This run uses the IHP SG13G2 PDK with a modified .lib file. The gates' delay, capacitance and power values were changed, so the results differ from those of the original IHP SG13G2. The other PDK files (.lef, .gds, wire RC) are unchanged.

<file path="src/rtl/aes_core_arbiter.sv">
// Round-robin arbiter that shares one AES core between two requesters.
// It supports lock-based ownership across blocks and a WAIT-state watchdog.
module aes_core_arbiter #(
  parameter int TIMEOUT_CYCLES = 64,
  parameter int WORD_S         = 32,
  parameter int KEY_S          = 128,
  parameter int BLK_S          = 128
) (
  input  logic              clk,
  input  logic              reset,
  input  logic              req0,
  input  logic              req1,
  input  logic              lock0,
  input  logic              lock1,
  input  logic [WORD_S-1:0] cmd0,
  input  logic [WORD_S-1:0] cmd1,
  input  logic [KEY_S-1:0]  key0,
  input  logic [KEY_S-1:0]  key1,
  input  logic [BLK_S-1:0]  blk0,
  input  logic [BLK_S-1:0]  blk1,
  output logic              gnt0,
  output logic              gnt1,
  output logic              done0,
  output logic              done1,
  output logic              err0,
  output logic              err1,
  output logic [BLK_S-1:0]  rsp_blk,
  output logic              busy,
  output logic              core_en,
  output logic [WORD_S-1:0] core_cmd,
  output logic [KEY_S-1:0]  core_key,
  output logic [BLK_S-1:0]  core_blk,
  input  logic [BLK_S-1:0]  core_blk_out,
  input  logic              core_done
);

  typedef enum logic [1:0] {S_IDLE, S_ISSUE, S_WAIT, S_RESPOND} state_t;

  localparam logic [15:0] TO_LAST = 16'(TIMEOUT_CYCLES - 1);

  state_t            r_state, w_state;
  logic              r_last, w_last;
  logic              r_locked, w_locked;
  logic              r_owner, w_owner;
  logic [15:0]       r_cnt, w_cnt;
  logic [1:0]        r_gnt, w_gnt;
  logic [1:0]        r_done, w_done;
  logic [1:0]        r_err, w_err;
  logic              r_core_en, w_core_en;
  logic [WORD_S-1:0] r_cmd, w_cmd;
  logic [KEY_S-1:0]  r_key, w_key;
  logic [BLK_S-1:0]  r_blk, w_blk;
  logic [BLK_S-1:0]  r_rsp, w_rsp;
  logic              r_busy, w_busy;

  logic [1:0]        w_req, w_lock, w_elig;
  logic              w_sel;

  assign w_req  = {req1, req0};
  assign w_lock = {lock1, lock0};

  always_comb begin
    w_state   = r_state;
    w_last    = r_last;
    w_locked  = r_locked;
    w_owner   = r_owner;
    w_cnt     = r_cnt;
    w_gnt     = r_gnt;
    w_done    = '0;
    w_err     = '0;
    w_core_en = 1'b0;
    w_cmd     = r_cmd;
    w_key     = r_key;
    w_blk     = r_blk;
    w_rsp     = r_rsp;
    w_elig    = '0;
    w_sel     = 1'b0;
    case (r_state)
      S_IDLE: begin
        // Release a lock the owner no longer asserts, then arbitrate in the same cycle.
        if (r_locked && !w_lock[r_owner]) begin
          w_locked = 1'b0;
          w_gnt    = '0;
        end
        w_elig = w_locked ? (w_req & {r_owner, ~r_owner}) : w_req;
        w_sel  = (&w_elig) ? ~r_last : w_elig[1];
        if (|w_elig) begin
          w_state   = S_ISSUE;
          w_gnt     = {w_sel, ~w_sel};
          w_last    = w_sel;
          w_owner   = w_sel;
          w_locked  = w_lock[w_sel];
          w_cnt     = '0;
          w_core_en = 1'b1;
          w_cmd     = w_sel ? cmd1 : cmd0;
          w_key     = w_sel ? key1 : key0;
          w_blk     = w_sel ? blk1 : blk0;
        end
      end
      S_ISSUE: w_state = S_WAIT;
      S_WAIT: begin
        // A completion in the timeout cycle still counts as success.
        if (core_done) begin
          w_state         = S_RESPOND;
          w_rsp           = core_blk_out;
          w_done[r_owner] = 1'b1;
          if (!r_locked) w_gnt = '0;
        end else if (r_cnt == TO_LAST) begin
          w_state        = S_RESPOND;
          w_err[r_owner] = 1'b1;
          w_locked       = 1'b0;
          w_gnt          = '0;
        end else begin
          w_cnt = r_cnt + 16'd1;
        end
      end
      S_RESPOND: w_state = S_IDLE;
      default:   w_state = S_IDLE;
    endcase
    w_busy = (w_state != S_IDLE) || w_locked;
  end

  always_ff @(posedge clk) begin
    if (!reset) begin
      r_state   <= S_IDLE;
      r_last    <= 1'b1;
      r_locked  <= 1'b0;
      r_owner   <= 1'b0;
      r_cnt     <= '0;
      r_gnt     <= '0;
      r_done    <= '0;
      r_err     <= '0;
      r_core_en <= 1'b0;
      r_cmd     <= '0;
      r_key     <= '0;
      r_blk     <= '0;
      r_rsp     <= '0;
      r_busy    <= 1'b0;
    end else begin
      r_state   <= w_state;
      r_last    <= w_last;
      r_locked  <= w_locked;
      r_owner   <= w_owner;
      r_cnt     <= w_cnt;
      r_gnt     <= w_gnt;
      r_done    <= w_done;
      r_err     <= w_err;
      r_core_en <= w_core_en;
      r_cmd     <= w_cmd;
      r_key     <= w_key;
      r_blk     <= w_blk;
      r_rsp     <= w_rsp;
      r_busy    <= w_busy;
    end
  end

  assign gnt0     = r_gnt[0];
  assign gnt1     = r_gnt[1];
  assign done0    = r_done[0];
  assign done1    = r_done[1];
  assign err0     = r_err[0];
  assign err1     = r_err[1];
  assign rsp_blk  = r_rsp;
  assign busy     = r_busy;
  assign core_en  = r_core_en;
  assign core_cmd = r_cmd;
  assign core_key = r_key;
  assign core_blk = r_blk;

endmodule

</file>
<file path="config.mk">
export PLATFORM = ihp-sg13g2
export DESIGN_NAME = aes_core_arbiter
export DESIGN_NICKNAME = d
export VERILOG_FILES = /design/src/rtl/aes_core_arbiter.sv
export SDC_FILE = /design/constraint.sdc
export NUM_CORES = 1
export LEC_CHECK = 0
export BUFFER_PORTS_ARGS = -buffer_cell sg13g2_buf_4
export CAP_MARGIN = 20
export CORE_AREA = 24 24 362 365
export CTS_BUF_LIST = sg13g2_buf_2
export CTS_CLUSTER_SIZE = 7
export DETAILED_ROUTE_END_ITERATION = 8
export DIE_AREA = 0 0 386 389
export LIB_FILES = /design/modified/sg13g2_stdcell_typ_1p20V_25C.lib
export PLACE_DENSITY = 0.62
export RECOVER_POWER = 25
export REMOVE_ABC_BUFFERS = 1
export SLEW_MARGIN = 25
export SYNTH_ARGS = -nofsm -noshare
export SYNTH_HDL_FRONTEND = slang
export SYNTH_SLANG_ARGS = --single-unit
</file>
<file path="constraint.sdc">
create_clock -name clk -period 3.55 [get_ports clk]
set_input_delay 0.71 -clock clk [delete_from_list [all_inputs] [get_ports clk]]
set_output_delay 0.71 -clock clk [all_outputs]
set_load 0.02 [all_outputs]
</file>
<file path="ihp-sg13g2_excerpts/config.mk">
# Some lines of ihp-sg13g2/config.mk
# A value set with ?= is a default, which the design's own settings replace.
export DONT_USE_CELLS += \
sg13g2_lgcp_1 \
sg13g2_sighold \
sg13g2_slgcp_1 \
sg13g2_dfrbp_2
export CORE_MARGIN ?= 17.5
export PLACE_DENSITY ?= 0.65
export MIN_ROUTING_LAYER    ?= Metal2
export MAX_ROUTING_LAYER    ?= Metal5
</file>
<file path="ihp-sg13g2_excerpts/tech.lef">
# Some lines of ihp-sg13g2/lef/sg13g2_tech.lef
LAYER Metal2
  TYPE ROUTING ;
  DIRECTION VERTICAL ;
  PITCH 0.48 ;
  WIDTH 0.20 ;
END Metal2
LAYER Metal3
  TYPE ROUTING ;
  DIRECTION HORIZONTAL ;
  PITCH 0.42 ;
  WIDTH 0.20 ;
END Metal3
LAYER Metal4
  TYPE ROUTING ;
  DIRECTION VERTICAL ;
  PITCH 0.48 ;
  WIDTH 0.20 ;
END Metal4
LAYER Metal5
  TYPE ROUTING ;
  DIRECTION HORIZONTAL ;
  PITCH 0.42 ;
  WIDTH 0.20 ;
END Metal5
# Some lines of ihp-sg13g2/lef/sg13g2_stdcell.lef
SITE CoreSite
  CLASS CORE ;
  SIZE 0.48 BY 3.78 ;
END CoreSite
</file>
<file path="ihp-sg13g2_excerpts/setRC.tcl">
# Some lines of ihp-sg13g2/setRC.tcl
# Resistance in kohm and capacitance in pF, per um of wire. Final timing uses extracted values instead.
set_layer_rc -layer Metal2 -resistance 2.53519E-03 -capacitance 1.69121E-04
set_layer_rc -layer Metal3 -resistance 1.54329E-03 -capacitance 1.82832E-04
set_layer_rc -layer Metal4 -resistance 6.31424E-04 -capacitance 1.66454E-04
set_layer_rc -layer Metal5 -resistance 6.84051E-04 -capacitance 8.57431E-05
set_wire_rc -signal -resistance 2.07259E-03 -capacitance 1.73072E-04
set_wire_rc -clock -resistance 2.48603E-03 -capacitance 1.44812E-04
</file>
<file path="ihp-sg13g2_excerpts/modified/cells.lib">
/* Modified .lib (not the original IHP SG13G2 values) */
/* An excerpt, not the whole library; the values are the modified ones that the flow read. It holds,
   for a selection of cell families, the type with the most total area after synthesis of run 1. It
   also covers part of the worst setup path after synthesis of run 1. Delay tables are given for
   some arcs of that path, cut to the rows and columns near its slews and loads. Of an arc's
   conditions, only those that set its delay on the path are kept. Further tables are examples, with
   their first few index points only. Everything else is left out. */
/* /design/modified/sg13g2_stdcell_typ_1p20V_25C.lib (modified) */
library (sg13g2_stdcell_typ_1p20V_25C) {
  delay_model : table_lookup;
  capacitive_load_unit (1,pf);
  leakage_power_unit : "1pW";
  time_unit : "1ns";
  voltage_unit : "1V";
  input_threshold_pct_fall : 50;
  input_threshold_pct_rise : 50;
  nom_voltage : 1.2;
  output_threshold_pct_fall : 50;
  output_threshold_pct_rise : 50;
  slew_lower_threshold_pct_fall : 20;
  slew_lower_threshold_pct_rise : 20;
  slew_upper_threshold_pct_fall : 80;
  slew_upper_threshold_pct_rise : 80;
  power_lut_template (POWER_7x7ds1) {
    variable_1 : input_transition_time;
    variable_2 : total_output_net_capacitance;
  }
  lu_table_template (TIMING_DELAY_7x7ds1) {
    variable_1 : input_net_transition;
    variable_2 : total_output_net_capacitance;
  }
  power_lut_template (passive_POWER_7x1ds1) {
    variable_1 : input_transition_time;
  }
  cell (sg13g2_a21oi_1) {
    area : 9.072;
    cell_leakage_power : 109.898;
    pin (Y) {
      direction : "output";
      function : "!((A1*A2)+B1)";
      timing () {
        related_pin : "A2";
        timing_sense : negative_unate;
        timing_type : combinational;
        cell_fall (TIMING_DELAY_7x7ds1) {
          index_1 ("0.0186, 0.0966");
          index_2 ("0.001, 0.0234");
          values ( \
            "0.0459127, 0.145155", \
            "0.0761515, 0.184362" \
          );
        }
      }
    }
    pin (A1) {
      direction : "input";
      capacitance : 0.00244128;
      rise_capacitance : 0.0024186;
      fall_capacitance : 0.00246396;
    }
    pin (A2) {
      direction : "input";
      capacitance : 0.00247009;
      rise_capacitance : 0.00250761;
      fall_capacitance : 0.00243256;
    }
    pin (B1) {
      direction : "input";
      capacitance : 0.00233141;
      rise_capacitance : 0.00238853;
      fall_capacitance : 0.00227431;
    }
  }
  cell (sg13g2_and2_1) {
    area : 9.072;
    pin (X) {
      direction : "output";
      function : "(A*B)";
      timing () {
        related_pin : "B";
        timing_sense : positive_unate;
        timing_type : combinational;
        cell_fall (TIMING_DELAY_7x7ds1) {
          index_1 ("0.0186, 0.0966, 0.174");
          index_2 ("0.001, 0.0234, 0.039");
          values ( \
            "0.0577581, 0.110887, 0.143837", \
            "0.0915239, 0.145716, 0.178801", \
            "0.11361, 0.169069, 0.202267" \
          );
        }
      }
    }
    pin (A) {
      direction : "input";
      capacitance : 0.00185607;
      rise_capacitance : 0.00185739;
      fall_capacitance : 0.00185474;
    }
    pin (B) {
      direction : "input";
      capacitance : 0.00185137;
      rise_capacitance : 0.00189033;
      fall_capacitance : 0.0018124;
    }
  }
  cell (sg13g2_and3_1) {
    area : 12.7008;
    cell_leakage_power : 215.593;
    pin (X) {
      direction : "output";
      function : "(A*B*C)";
      internal_power () {
        related_pin : "C";
        rise_power (POWER_7x7ds1) {
          index_1 ("0.0186, 0.0966");
          index_2 ("0.001, 0.0234, 0.039");
          values ( \
            "0.00888914, 0.00920709, 0.00922108", \
            "0.0086968, 0.00901648, 0.00902651" \
          );
        }
      }
    }
    pin (A) {
      direction : "input";
      capacitance : 0.00185108;
      rise_capacitance : 0.00184588;
      fall_capacitance : 0.00185627;
    }
    pin (B) {
      direction : "input";
      capacitance : 0.00183552;
      rise_capacitance : 0.00186627;
      fall_capacitance : 0.00180477;
    }
    pin (C) {
      direction : "input";
      capacitance : 0.00184141;
      rise_capacitance : 0.00188093;
      fall_capacitance : 0.0018019;
    }
  }
  cell (sg13g2_buf_2) {
    area : 9.072;
    cell_leakage_power : 139.79;
    pin (X) {
      direction : "output";
      function : "A";
    }
    pin (A) {
      direction : "input";
      capacitance : 0.00238353;
      rise_capacitance : 0.00242333;
      fall_capacitance : 0.00234372;
    }
  }
  cell (sg13g2_buf_4) {
    area : 14.5152;
    pin (X) {
      direction : "output";
      function : "A";
      timing () {
        related_pin : "A";
        timing_sense : positive_unate;
        timing_type : combinational;
        cell_fall (TIMING_DELAY_7x7ds1) {
          index_1 ("0.0186, 0.0966");
          index_2 ("0.001, 0.0936, 0.156");
          values ( \
            "0.0599468, 0.12158, 0.155577", \
            "0.0958513, 0.158453, 0.1926" \
          );
        }
      }
    }
    pin (A) {
      direction : "input";
      capacitance : 0.00336896;
      rise_capacitance : 0.00351187;
      fall_capacitance : 0.00322605;
    }
  }
  cell (sg13g2_dfrbpq_1) {
    area : 48.9888;
    cell_leakage_power : 479.885;
    pin (Q) {
      direction : "output";
      function : "IQ";
      timing () {
        related_pin : "CLK";
        timing_sense : non_unate;
        timing_type : rising_edge;
        cell_rise (TIMING_DELAY_7x7ds1) {
          index_1 ("0.0186, 0.0966, 0.174");
          index_2 ("0.001, 0.0234");
          values ( \
            "0.234468, 0.332334", \
            "0.290824, 0.389553", \
            "0.329328, 0.427875" \
          );
        }
      }
    }
    pin (CLK) {
      direction : "input";
      capacitance : 0.00182799;
      rise_capacitance : 0.00195977;
      fall_capacitance : 0.00167424;
      internal_power () {
        rise_power (passive_POWER_7x1ds1) {
          index_1 ("0.0186, 0.0966, 0.174");
          values ( \
            "0.0101631, 0.00980766, 0.00983195" \
          );
        }
      }
    }
    pin (D) {
      direction : "input";
      capacitance : 0.000936949;
      rise_capacitance : 0.00093029;
      fall_capacitance : 0.000943615;
    }
    pin (RESET_B) {
      direction : "input";
      capacitance : 0.0033572;
      rise_capacitance : 0.00336375;
      fall_capacitance : 0.00335173;
    }
    ff (IQ,IQN) {
      clear : "RESET_B'";
      clocked_on : "CLK";
      next_state : "D";
    }
  }
  cell (sg13g2_inv_1) {
    area : 5.4432;
    cell_leakage_power : 68.0435;
    pin (Y) {
      direction : "output";
      function : "!(A)";
      timing () {
        related_pin : "A";
        timing_sense : negative_unate;
        timing_type : combinational;
        cell_rise (TIMING_DELAY_7x7ds1) {
          index_1 ("0.0186, 0.0966, 0.174");
          index_2 ("0.001, 0.0234, 0.039");
          values ( \
            "0.0345487, 0.142627, 0.21527", \
            "0.0669201, 0.213997, 0.289535", \
            "0.0830916, 0.27053, 0.354878" \
          );
        }
      }
    }
    pin (A) {
      direction : "input";
      capacitance : 0.00275275;
      rise_capacitance : 0.00280243;
      fall_capacitance : 0.00270308;
    }
  }
  cell (sg13g2_mux2_1) {
    area : 18.144;
    cell_leakage_power : 248.802;
    pin (X) {
      direction : "output";
      function : "(!S*A0)+(S*A1)";
      timing () {
        related_pin : "S";
        timing_sense : negative_unate;
        timing_type : combinational;
        when : "(A0 * !A1)";
        cell_fall (TIMING_DELAY_7x7ds1) {
          index_1 ("0.0966, 0.174, 0.3294");
          index_2 ("0.001, 0.0234, 0.039");
          values ( \
            "0.21499, 0.297496, 0.342807", \
            "0.241582, 0.323941, 0.369439", \
            "0.279728, 0.362204, 0.407576" \
          );
        }
      }
    }
    pin (A0) {
      direction : "input";
      capacitance : 0.00216883;
      rise_capacitance : 0.00220195;
      fall_capacitance : 0.0021357;
    }
    pin (A1) {
      direction : "input";
      capacitance : 0.00225;
      rise_capacitance : 0.00228298;
      fall_capacitance : 0.00221701;
    }
    pin (S) {
      direction : "input";
      capacitance : 0.00393924;
      rise_capacitance : 0.00397534;
      fall_capacitance : 0.00390314;
    }
  }
  cell (sg13g2_nand3_1) {
    area : 9.072;
    cell_leakage_power : 115.084;
    pin (Y) {
      direction : "output";
      function : "!(A*B*C)";
      timing () {
        related_pin : "A";
        timing_sense : negative_unate;
        timing_type : combinational;
        cell_rise (TIMING_DELAY_7x7ds1) {
          index_1 ("0.0186, 0.0966, 0.174");
          index_2 ("0.001, 0.0234");
          values ( \
            "0.0292052, 0.101901", \
            "0.0561954, 0.1509", \
            "0.0695884, 0.189836" \
          );
        }
      }
      internal_power () {
        related_pin : "C";
        rise_power (POWER_7x7ds1) {
          index_1 ("0.0186, 0.0966, 0.174");
          index_2 ("0.001, 0.0234, 0.039");
          values ( \
            "0.00305016, 0.00306562, 0.00301424", \
            "0.00277482, 0.00292725, 0.00291973", \
            "0.00285249, 0.0028541, 0.00289532" \
          );
        }
      }
    }
    pin (A) {
      direction : "input";
      capacitance : 0.00227502;
      rise_capacitance : 0.00230343;
      fall_capacitance : 0.0022466;
    }
    pin (B) {
      direction : "input";
      capacitance : 0.0023775;
      rise_capacitance : 0.00246078;
      fall_capacitance : 0.00229422;
    }
    pin (C) {
      direction : "input";
      capacitance : 0.00235354;
      rise_capacitance : 0.0024492;
      fall_capacitance : 0.00225789;
    }
  }
  cell (sg13g2_nor2_1) {
    area : 7.2576;
    cell_leakage_power : 65.5096;
    pin (Y) {
      direction : "output";
      function : "!(A+B)";
    }
    pin (A) {
      direction : "input";
      capacitance : 0.00304068;
      rise_capacitance : 0.00301218;
      fall_capacitance : 0.00306918;
    }
    pin (B) {
      direction : "input";
      capacitance : 0.00291906;
      rise_capacitance : 0.00299277;
      fall_capacitance : 0.00284534;
    }
  }
  cell (sg13g2_nor4_1) {
    area : 10.8864;
    pin (Y) {
      direction : "output";
      function : "!(A+B+C+D)";
      timing () {
        related_pin : "B";
        timing_sense : negative_unate;
        timing_type : combinational;
        cell_rise (TIMING_DELAY_7x7ds1) {
          index_1 ("0.0186, 0.0966");
          index_2 ("0.001, 0.0234");
          values ( \
            "0.16646, 0.566724", \
            "0.204052, 0.60616" \
          );
        }
      }
    }
    pin (A) {
      direction : "input";
      capacitance : 0.00298675;
      rise_capacitance : 0.0029524;
      fall_capacitance : 0.00302109;
    }
    pin (B) {
      direction : "input";
      capacitance : 0.003003;
      rise_capacitance : 0.00299387;
      fall_capacitance : 0.00301212;
    }
    pin (C) {
      direction : "input";
      capacitance : 0.00297233;
      rise_capacitance : 0.00298617;
      fall_capacitance : 0.00295848;
    }
    pin (D) {
      direction : "input";
      capacitance : 0.00283259;
      rise_capacitance : 0.00292446;
      fall_capacitance : 0.00274073;
    }
  }
  cell (sg13g2_o21ai_1) {
    area : 9.072;
    cell_leakage_power : 179.829;
    pin (Y) {
      direction : "output";
      function : "!((A1+A2)*B1)";
      timing () {
        related_pin : "A1";
        timing_sense : negative_unate;
        timing_type : combinational;
        cell_rise (TIMING_DELAY_7x7ds1) {
          index_1 ("0.0186, 0.0966, 0.174");
          index_2 ("0.001, 0.0234, 0.039");
          values ( \
            "0.078873, 0.26388, 0.390561", \
            "0.112511, 0.302118, 0.429133", \
            "0.134383, 0.334843, 0.462323" \
          );
        }
      }
    }
    pin (A1) {
      direction : "input";
      capacitance : 0.00246123;
      rise_capacitance : 0.00252885;
      fall_capacitance : 0.00239361;
    }
    pin (A2) {
      direction : "input";
      capacitance : 0.00243864;
      rise_capacitance : 0.0025751;
      fall_capacitance : 0.00230217;
    }
    pin (B1) {
      direction : "input";
      capacitance : 0.00234303;
      rise_capacitance : 0.00240872;
      fall_capacitance : 0.00227734;
    }
  }
  cell (sg13g2_or4_1) {
    area : 14.5152;
    cell_leakage_power : 130.314;
    pin (X) {
      direction : "output";
      function : "(A+B+C+D)";
      timing () {
        related_pin : "A";
        timing_sense : positive_unate;
        timing_type : combinational;
        cell_rise (TIMING_DELAY_7x7ds1) {
          index_1 ("0.0186, 0.0966");
          index_2 ("0.001, 0.0234, 0.039");
          values ( \
            "0.0898415, 0.182464, 0.24123", \
            "0.147138, 0.239557, 0.298343" \
          );
        }
      }
    }
    pin (A) {
      direction : "input";
      capacitance : 0.00181149;
      rise_capacitance : 0.00182071;
      fall_capacitance : 0.00180228;
    }
    pin (B) {
      direction : "input";
      capacitance : 0.001748;
      rise_capacitance : 0.00177257;
      fall_capacitance : 0.00172344;
    }
    pin (C) {
      direction : "input";
      capacitance : 0.00172507;
      rise_capacitance : 0.00176076;
      fall_capacitance : 0.00168939;
    }
    pin (D) {
      direction : "input";
      capacitance : 0.0016676;
      rise_capacitance : 0.0017406;
      fall_capacitance : 0.00159461;
    }
  }
  cell (sg13g2_tiehi) {
    area : 7.2576;
    cell_leakage_power : 53.4208;
    pin (L_HI) {
      direction : "output";
      function : "1";
    }
  }
  cell (sg13g2_xnor2_1) {
    area : 14.5152;
    cell_leakage_power : 321.366;
    pin (Y) {
      direction : "output";
      function : "!(A^B)";
      timing () {
        related_pin : "A";
        timing_sense : non_unate;
        timing_type : combinational;
        cell_rise (TIMING_DELAY_7x7ds1) {
          index_1 ("0.0186, 0.0966");
          index_2 ("0.001, 0.0234");
          values ( \
            "0.0549401, 0.188279", \
            "0.0827572, 0.220769" \
          );
        }
      }
    }
    pin (A) {
      direction : "input";
      capacitance : 0.00393525;
      rise_capacitance : 0.00395849;
      fall_capacitance : 0.00391202;
    }
    pin (B) {
      direction : "input";
      capacitance : 0.00356182;
      rise_capacitance : 0.00357673;
      fall_capacitance : 0.00354691;
    }
  }
}
</file>
(results with the modified .lib)
== Use of the excerpt's cells after synthesis of run 1 ==
{| class="wikitable"
|+ Cells by type
! cell type !! number !! area of all instances (um^2)
|-
| dfrbpq_1 || 445 || 21800.0
|-
| nand3_1 || 707 || 6413.9
|-
| and3_1 || 291 || 3695.9
|-
| o21ai_1 || 300 || 2721.6
|-
| a21oi_1 || 141 || 1279.2
|-
| buf_2 || 129 || 1170.3
|-
| buf_4 || 19 || 275.8
|-
| mux2_1 || 14 || 254.0
|-
| nor2_1 || 29 || 210.5
|-
| and2_1 || 16 || 145.2
|-
| nor4_1 || 6 || 65.3
|-
| inv_1 || 11 || 59.9
|-
| or4_1 || 1 || 14.5
|-
| xnor2_1 || 1 || 14.5
|-
| tiehi || 1 || 7.3
|-
| other types (17) || 635 || 5452.2
|-
| all cells || 2746 || 43580.0
|}

== Cell delays on the worst setup path before layout of run 1 ==
Ideal clock, no wire load.

* Kind: input to register
* Arrival at the input port: 0.7100 ns

{| class="wikitable"
|+ Arcs
! cell type !! arc !! edges !! input transition (ns) !! load (pF) !! arc delay (ns) !! arrival at the output (ns)
|-
| buf_2 || A->X || fall->fall || 0.0000 || 0.0104 || 0.0623 || 0.7723
|-
| and2_1 || B->X || fall->fall || 0.0276 || 0.0052 || 0.0717 || 0.8440
|-
| a221oi_1 || B1->Y || fall->rise || 0.0261 || 0.0079 || 0.1682 || 1.0122
|-
| buf_8 || A->X || rise->rise || 0.1761 || 0.0210 || 0.1219 || 1.1340
|-
| a21oi_1 || A2->Y || rise->fall || 0.0303 || 0.0032 || 0.0604 || 1.1945
|-
| buf_4 || A->X || fall->fall || 0.0477 || 0.0310 || 0.0934 || 1.2879
|-
| nor4_1 || B->Y || fall->rise || 0.0375 || 0.0040 || 0.2288 || 1.5167
|-
| mux2_1 || S->X || rise->fall || 0.2154 || 0.0009 || 0.2515 || 1.7682
|}

* Arrival time: 1.7682 ns
* Required time: 3.3641 ns
* Slack: 1.5959 ns

(results with the modified .lib)
==> results of run 1 <==
-- cells in the mapped netlist (all sizes together) (2+ instances only) --
| master | instances |
|---|---|
| and3 | 291 |
| nand2 | 147 |
| a221oi | 2 |
| mux2 | 14 |
| and2 | 16 |
| inv | 11 |
| nand3 | 707 |
| dfrbpq | 445 |
| nand2b | 293 |
| nor2b | 4 |
| a22oi | 2 |
| nor4 | 8 |
| a21o | 3 |
| buf | 315 |
| a21oi | 141 |
| nor3 | 6 |
| nand4 | 4 |
| nor2 | 30 |
| o21ai | 300 |
-- cell families after synthesis --
| family | share of synthesized area, % |
|---|---|
| simple gates | 33.28 |
| xor+xnor | 0.06661 |
| mux | 0.5829 |
| flops | 50.02 |
| compound gates | 9.384 |
| other cells | 0.01665 |
| buf+inv | 6.649 |
-- worst max-delay path: stages (launching register included) --
cell	delay (ns)
dfrbpq_1	0.34
nor2b_1	0.16
a221oi_1	0.21
and2_1	0.31
buf_1	0.32
buf_1	0.21
buf_1	0.15
buf_1	0.16
nand3_1	0.14
and3_1	0.11
-- worst max path at each step --
stage | startpoint | to | slack (ns) | cells after the start
detailed placement | req0 | core_key[81] | 0.99 | 11
CTS | r_locked | core_key[81] | 1.37 | 10
finish | r_locked | core_blk[9] | 1.25 | 9
floorplan | req0 | r_gnt[1] | -4.92 | 5
global route | r_locked | core_blk[9] | 1.01 | 9
global placement | req0 | core_key[81] | 1.02 | 11
-- power by group --
group	internal (mW)	total, mW	switching (mW)
Clock	1.37	2.50	1.13
Sequential	7.17	7.42	0.248
Combinational	2.55	5.13	2.58
-- routing by layer --
metal   vias up  wire length [um]  share of wire, %
Metal5        -               538              0.29
Metal4       44              6574               3.5
Metal3      826             91520                49
Metal2    12630             86930                47
Metal1    13200                 -                 -
-- flip-flops by register name, indices dropped and copies added, names as in the netlist --
name and cells:
r_done 2, r_gnt 2, busy 1, r_locked 1, rsp_blk 128, r_err 2, r_state 2, r_last 1
r_cnt 16, core_blk 128, core_en 1, core_key 128, r_owner 1, core_cmd 32
-- cell type report --
| type | count | area share, % |
|---|---|---|
| tie cells | 445 | 5.009 |
| flip-flops and latches | 445 | 33.81 |
| clock inverters | 12 | 0.1013 |
| clock buffers | 180 | 2.532 |
| multi-input cells | 1974 | 29.27 |
| repair buffers | 1579 | 29.19 |
| inverters | 11 | 0.09286 |
-- layout by cell type (no fill, tap or decap), types with 2 or more instances in the layout --
cell	count
buf_2	192
a221oi_1	2
buf_1	558
and3_1	291
nor2b_1	3
a22oi_1	2
and2_1	16
nor3_1	6
tiehi	445
mux2_1	14
inv_1	23
a21oi_1	141
buf_8	2
nand4_1	4
a21o_1	3
nand2_1	147
buf_4	1007
nor2_1	29
nand2b_1	293
nand3_1	707
nor4_1	6
dfrbpq_1	445
nor4_2	2
o21ai_1	300
-- metrics by stage --
step | setup slack (ns) | cell area, um2 | total power, mW | TNS (ns) | instances
3_5_place_dp | 0.9873 | 63750 | 12.81 | 0 | 4454
2_1_floorplan | -4.921 | 43960 | 10.49 | -1492.09 | 2875
3_3_place_gp | 1.016 | 63750 | 12.78 | 0 | 4454
4_1_cts | 1.374 | 65450 | 15.25 | 0 | 4646
6_report | 1.248 | 64480 | 15.05 | 0 | 4646
5_1_grt | 1.013 | 64480 | 15.69 | 0 | 4646
==> results by group, run 1 <==
Status
  – Status: finished with violations
  – Failing checks: fanout limit

Hold path
  – WHS Endpoint: rsp_blk[123]
  – Worst Hold Class: in2reg
  – Worst hold stages: 3
  – Hold_sp: core_blk_out[123]

Job
  – # Max-Cap Violations: 0

CTS
  – Num Clock Sinks: around 450
  – Setup bufs post-CTS: 0
  – CTS Buffer Depth: 3
  – H-Tree Depth: 4
  – Clk root buf: buf_2
  – Hold_buf cts: 0
  – Worst-Skew Late Latency: approximately 0.63 ns
  – Clock Pin Slew Worst Setup and Hold Paths: 0.06 ns
  – CTS tree: built
  – TritonCTS buffer count: 121
  – Post-CTS Resized: 0

Critical path
  – Arrival time at the worst endpoint: 2.72 ns
  – R2R Setup Slk: 1.25 ns
  – R2r endpoint: core_blk[9]
  – Worst R2R Path Depth: 9
  – Critical path peak fanout: 8
  – Startpoint types: flip-flop
  – Critical path class: reg2reg
  – Crit path capture type: flip-flop
  – WP data required: roughly 4.0 ns
  – Start of the worst register-to-register path: r_locked

Pwr
  – Maximum VDD drop: approximately 7.9 mV
  – Lkg Pwr: 3218 nW
  – Power Density: about 230 nW/um2

Final layout
  – Area of the multi-input gates: 18870 um2
  – # fillers: 6533
  – Area Growth Syn to Fin: 47.96%
  – Sequential Area: ~22000 um2
  – Share of cells above drive strength 1: 25.94%
  – Fin util: 56.72%
  – # diodes: 0
  – # nets final: about 5300

Yosys
  – Dominant synthesized flop cell: dfrbpq_1
  – Synth Cell Area: 43580 um2
  – Top-area cell type share of the netlist area: between 50% and 60%
  – Seq/Total Area, Yosys: ~50%
  – Synth area leaders: dfrbpq_1 50%, nand3_1 15%, and3_1 8.5%
  – Avg Synthesized Cell Area: 15.87 um2
  – Syn Inst Count: 2746
  – Yosys cell types: 32
  – Post-synthesis register bit count: approximately 450
  – Largest area contributor in the netlist: dfrbpq_1
  – Ys Warns: 1

GRT
  – Pin count of the biggest net entering global routing: 17
  – Vias in the first global route: 27290
  – Grt ovf: 0
  – Initial antenna violation count: 1
  – First-pass GRT wire length: 249500 um
  – GRT busiest layer: Metal2
  – Gr usage total: 15.53%
  – Grt Metal3 use: between 20 and 30%
  – Metal4 usage: 0.4510%
  – Metal2 GRT Util: about a third

Placement
  – Placer Congestion: 0.7348
  – I/O Buffers: 1134
  – Dpl hpwl: 163500 um

Detailed routing
  – DR WL/cell: around 40 um
  – Via density: between 5 and 6
  – Initial DRT Pass Iterations: 6
  – Vias: 26700
  – DRT antenna net count: 0
  – Final wirelength: 185600 um
  – DR iter-0 viols: between 2000 and 2500
  – DR DRC count: 0

Timing
  – Worst hold margin: roughly 0.26 ns
  – Actual slew at the worst max-slew pin: around 0.5 ns
  – Clk_skew: 0.05034 ns
  – Min Clock Period, post-route: 2.302 ns
  – Final Hold Fails: 0
  – Max-slew headroom: between 80 and 90%
  – Period utilisation layout: approximately 65%
  – Endpoints failing setup: 0
  – Fmax: 434.4 MHz
  – Unrepaired setup endpoints after global routing: no
  – Max-fanout violation count: 1
  – Max Slew Vio Count: 0

Floorplan
  – Initial Util: 38.33%
  – Die ar.: about 150000 um2
  – I/O pin count: 1135
  – FP Rows: 89
  – Core area: between 100000 and 150000 um2
  – Vert. Die Dim: 389 um
  – Die Width: 386 um
  – Taps Inserted: 0
Note: power is estimated with default switching activity, not from simulation.
==> inputs of run 2 (changes only) <==
Settings changed: PLACE_DENSITY 0.62 to 0.64.
Clock period 3.55 ns to 2.11 ns, I/O delays scaled along.
(results with the modified .lib)
==> run 2 against run 1 <==
The flow still finishes with violations (fanout limit). Fmax is 20% higher. Sequential share of layout area shrank 1.9 points. First-iteration DRC count rose by 7.5%. Setup slack lost 1.1 ns. Clock power up 68%. Largest power group unchanged.
==> results by group, run 2 (same netlist as run 1, synthesis figures left out) <==
Timing
  – Max-fanout violation count: 1
  – Period utilisation layout: 91.09%
  – Max Slew Vio Count: 0
  – Endpoints failing setup: 0
  – Min Clock Period, post-route: between 1.5 and 2 ns
  – Clk_skew: 0.03146 ns
  – Max-slew headroom: 86.24%
  – Final Hold Fails: 0
  – Actual slew at the worst max-slew pin: 0.3451 ns
  – Unrepaired setup endpoints after global routing: no
  – Setup ws final: approximately 0.19 ns
  – Fmax: between 500 and 600 MHz

Detailed routing
  – Metal3 Routed Length: roughly 90000 um
  – Vias: 28130
  – Metal4 wire len: 7208 um
  – DR WL/cell: 37.75 um
  – Via density: around 5.7
  – Initial DRT Pass Iterations: 5
  – DRT antenna net count: 0
  – Final wirelength: ~190000 um
  – DR DRC count: 0
  – DR iter-0 viols: 2230
  – DRT Metal2 WL: 87120 um

Floorplan
  – FP Rows: 89
  – Die Width: 386 um
  – Die ar.: approximately 150000 um2
  – Initial Util: 38.33%
  – Core area: 113700 um2
  – I/O pin count: 1135
  – Vert. Die Dim: about 390 um
  – Taps Inserted: 0

Placement
  – Place WS: 0.1554 ns
  – DP Area: 64680 um2
  – # placed instances: 4515
  – I/O Buffers: 1134
  – Placer Congestion: between 0.7 and 0.8
  – Dpl hpwl: 158800 um

CTS
  – Clock Pin Slew Worst Setup and Hold Paths: 0.05 ns
  – Num Clock Sinks: 445
  – H-Tree Depth: 4
  – TritonCTS buffer count: 124
  – CTS Buffer Depth: 3
  – Worst-Skew Late Latency: 0.64 ns
  – Post-CTS Resized: 0
  – Setup bufs post-CTS: 0
  – CTS tree: built
  – Clk root buf: buf_2

GRT
  – Pin count of the biggest net entering global routing: 17
  – Vias in the first global route: 28210
  – Metal4 usage: 0.3901%
  – Gr usage total: between 15 and 20%
  – First-pass GRT wire length: 251300 um
  – GRT busiest layer: Metal2
  – Grt Metal3 use: around 27%
  – Initial antenna violation count: 1
  – Grt ovf: 0
  – Metal2 GRT Util: 34.61%

Critical path
  – Max incr delay on CP: 0.38 ns
  – Critical path class: reg2reg
  – Crit path cell chain: nor2b_1, a221oi_1, buf_1, and2_1, buf_4, buf_1, nand3_1, dlygate4sd3_1, and3_1
  – WP data required: around 2.6 ns
  – Arrival time at the worst endpoint: 2.39 ns
  – Crit path capture type: flip-flop
  – Most used cell, CP: buf_1
  – Startpoint types: flip-flop
  – CP max stage cell: dlygate4sd3_1
  – Critical path peak fanout: 7

Final layout
  – Final instance count without filler cells: 4915
  – Share of cells above drive strength 1: between 20% and 30%
  – Area Growth Syn to Fin: 56.68%
  – Fin area: 68280 um2
  – # diodes: 0
  – # fillers: 6133
  – # nets final: 5553
  – Sequential Area: 21800 um2
  – Area of the multi-input gates: roughly 19000 um2
  – Commonest non-fill, non-tap cell in the layout: buf_4
  – Most frequent cells in the layout: 968 x buf_4, 707 x nand3_1, 595 x buf_1

Job
  – # Max-Cap Violations: 0

Pwr
  – Power Density: 378.7 nW/um2
  – Lkg Pwr: 3085 nW
  – Maximum VDD drop: 6.877 mV

Status
  – Failing checks: fanout limit
  – Status: finished with violations

Hold path
  – Worst Hold Class: in2reg
run 2: changes by cell type in the layout (fill, tap and decap cells not counted):
cell           change
buf_4             -39
inv_2              +3
inv_1              +9
buf_2             +43
buf_8             +15
dlygate4sd3_1    +201
buf_1             +37
run 2: worst paths after layout:
check            endpoint  cells after the start  slack [ns]        start
min          core_key[38]                      4        0.10     key1[38]
min reg2reg   rsp_blk[96]                      2        0.41  rsp_blk[96]
max          core_blk[55]                      9        0.19     r_locked
max reg2reg  core_blk[55]                      9        0.19     r_locked
run 2: report_power, final:
part | switching, mW | total [mW] | internal, mW
Combinational | 4.47 | 9.19 | 4.73
Sequential | 0.413 | 12.5 | 12.1
Clock | 1.93 | 4.19 | 2.26
Total | 6.81 | 25.9 | 19.0
run 2: critical path: cells and delay by family (launching register included):
family / cells / cell delay [ns]
buffers and inverters: 4 / 0.80
AO/OA/AOI/OAI: 1 / 0.15
AND/OR/NAND/NOR: 4 / 0.47
flip-flops: 1 / 0.35
run 2: metal layers:
metal | share of wire, % | vias to the layer above
Metal3 | 49 | 954
Metal5 | 0.26 | -
Metal1 | - | 13740
Metal4 | 3.9 | 34
Metal2 | 47 | 13410
run 2: final cells by class:
class	instances	share of cell area, %
Clock buffer	175	2.325
Clock inverter	24	0.1993
Inverter	11	0.08769
Multi-Input combinational cell	1974	27.64
Sequential cell	445	31.93
Tie cell	445	4.730
Timing Repair Buffer	1841	33.09
run 2: timing repair:
item	4_1_cts	5_1_grt
endpoints found under the hold margin	127	47
hold buffers	127	74
endpoints found under the setup margin	0	0
run 2: stage by stage:
step / util (%) / power, mW / hold WS [ns] / setup TNS [ns]
after global routing: 60.06 / 26.93 / -0.002252 / 0
after floorplan: - / 17.51 / 0.4075 / -2035.94
after global placement: 56.89 / 21.86 / 0.3908 / 0
after detailed placement: 56.89 / 21.92 / 0.3956 / 0
after CTS: 60.23 / 26.21 / 0.003746 / 0
final: 60.06 / 25.86 / 0.1002 / 0
==> inputs of run 3 (changes only) <==
Settings changed: PLACE_DENSITY 0.64 to 0.71.
(results with the modified .lib)
==> run 3 against run 2 <==
Routed wire length grew 0.59%. Largest cell class unchanged. Fmax shrank 3.9%. First-iteration DRC count grew 27%. Combinational power is essentially flat. Flip-flop and latch count is the same. The run still ends with fanout limit unresolved. Clock skew grew 0.031 ns. Final cell count grew 2.5%. Final area grew 2.9%. Setup slack lost 0.078 ns. Power is essentially flat. Sequential share of layout area shrank 0.90 points. Die area is the same.
==> results by group, run 3 (same netlist as run 1, synthesis figures left out) <==
Detailed routing
  – DR WL/cell: 37.03 um
  – Vias: 29290
  – DR DRC count: 0
  – Via density: 5.811
  – DRT antenna net count: 0
  – Final wirelength: between 150000 and 200000 um
  – Metal3 Routed Length: roughly 86000 um
  – DR iter-0 viols: between 2000 and 3000
  – Metal4 wire len: ~11000 um
  – Initial DRT Pass Iterations: 5
  – DRT Metal2 WL: ~90000 um

GRT
  – Gr usage total: 14.91%
  – Initial antenna violation count: 0
  – Vias in the first global route: 28200
  – First-pass GRT wire length: 245500 um
  – Grt ovf: 0
  – Pin count of the biggest net entering global routing: 17
  – Metal2 GRT Util: 34.42%
  – Metal4 usage: less than 1%
  – GRT busiest layer: Metal2
  – Grt Metal3 use: 25.39%

Final layout
  – # diodes: 0
  – Area Growth Syn to Fin: 61.21%
  – # nets final: 5684
  – Fin util: 61.80%
  – Commonest non-fill, non-tap cell in the layout: buf_4
  – Share of cells above drive strength 1: 23.39%
  – Most frequent cells in the layout: 953 x buf_4, 707 x nand3_1, 636 x buf_1

Timing
  – Setup ws final: about 0.11 ns
  – Min Clock Period, post-route: roughly 2 ns
  – Setup TNS: 0 ns
  – Unrepaired setup endpoints after global routing: no
  – Endpoints failing setup: 0
  – Period utilisation layout: 94.79%
  – Max-fanout violation count: 1
  – Clk_skew: 0.06250 ns
  – Actual slew at the worst max-slew pin: between 0.4 and 0.5 ns
  – Max-slew headroom: 83.82%
  – Fmax: 500.0 MHz
  – Max Slew Vio Count: 0
  – Final Hold Fails: 0

Pwr
  – Power Density: 367.8 nW/um2
  – Total power: 25.84 mW
  – Lkg Pwr: 3039 nW
  – Maximum VDD drop: 6.390 mV

Floorplan
  – Initial Util: 38.33%
  – Die Width: 386 um
  – FP Rows: 89
  – Taps Inserted: 0
  – Vert. Die Dim: 389 um
  – I/O pin count: 1135
  – Die ar.: 150200 um2
  – Core area: 113700 um2

Critical path
  – Critical path class: reg2reg
  – WP data required: between 2 and 3 ns
  – Crit path capture type: flip-flop
  – Critical path peak fanout: 8
  – Crit path cell chain: nor2b_1, buf_2, buf_2, buf_1, buf_1, nand3_1, dlygate4sd3_1, a21oi_1
  – Arrival time at the worst endpoint: approximately 2.4 ns
  – Critical Path Start: r_state[1]
  – Startpoint types: flip-flop
  – CP max stage cell: dlygate4sd3_1
  – Max incr delay on CP: around 0.4 ns
  – Start of the worst register-to-register path: r_state[1]

CTS
  – CTS Buffer Depth: 3
  – H-Tree Depth: 4
  – Worst-Skew Late Latency: 0.65 ns
  – CTS tree: built
  – TritonCTS buffer count: 121
  – Num Clock Sinks: 445
  – Clk root buf: buf_2
  – Clock Pin Slew Worst Setup and Hold Paths: 0.06 ns

Hold path
  – Hold_sp: blk1[93]
  – Worst Hold Class: in2reg

Status
  – Status: finished with violations
  – Failing checks: fanout limit

Job
  – # Max-Cap Violations: 0

Placement
  – Placer Congestion: around 0.7
  – Dpl hpwl: 150900 um
  – I/O Buffers: about 1100
  – Place WS: 0.08152 ns
## run 3: layout make-up
cell class / count / area, um2
clock buffer: 171 / 1551
clock inverter: 19 / 108.9
fill: 5786 / 43430
inverter: 11 / 59.88
multi-input combinational: 1974 / 18870
sequential: 445 / 21800
tie: 445 / 3230
timing repair buffer: 1975 / 24640
## run 3: final timing paths
kind / to / slack [ns] / depth (start not counted)
max: rsp_blk[1] / 0.11 / 8
min: core_blk[93] / 0.12 / 4
max reg2reg: rsp_blk[1] / 0.11 / 8
min reg2reg: rsp_blk[9] / 0.41 / 2
## run 3: power by group
part           switching [mW]  internal, mW
registers               0.440          12.1
logic                    4.41          4.79
clock network            1.94          2.20
## run 3: through the flow
| stage | cells | hold slack, ns | cell area [um2] |
|---|---|---|---|
| CTS | 4830 | 0.002246 | 68250 |
| finish | 5040 | 0.1217 | 70260 |
| global placement | 4511 | 0.3930 | 64480 |
| global route | 5040 | -0.01262 | 70260 |
| detailed placement | 4511 | 0.3999 | 64480 |
| floorplan | 2875 | 0.4075 | 43960 |
## run 3: layer usage
metal   part of all wire [%]  vias up
Metal1                     -    14010
Metal3                    46     1387
Metal2                    48    13850
Metal5                  0.17        -
Metal4                   6.0       41
## run 3: critical path, delay by kind of cell, from the launching register on
| kind | cells | cell delay, ns |
|---|---|---|
| flops | 1 | 0.33 |
| simple gates | 2 | 0.33 |
| compound gates | 1 | 0.13 |
| buf+inv | 5 | 1.03 |
## run 3: repair_timing
| item | 4_1_cts | 5_1_grt |
|---|---|---|
| hold buffers | 129 | 209 |
| setup buffers | 0 | 1 |
| resized for setup | 0 | 0 |
| hold endpoints to repair | 128 | 128 |
| endpoints found under the setup margin | 0 | 1 |
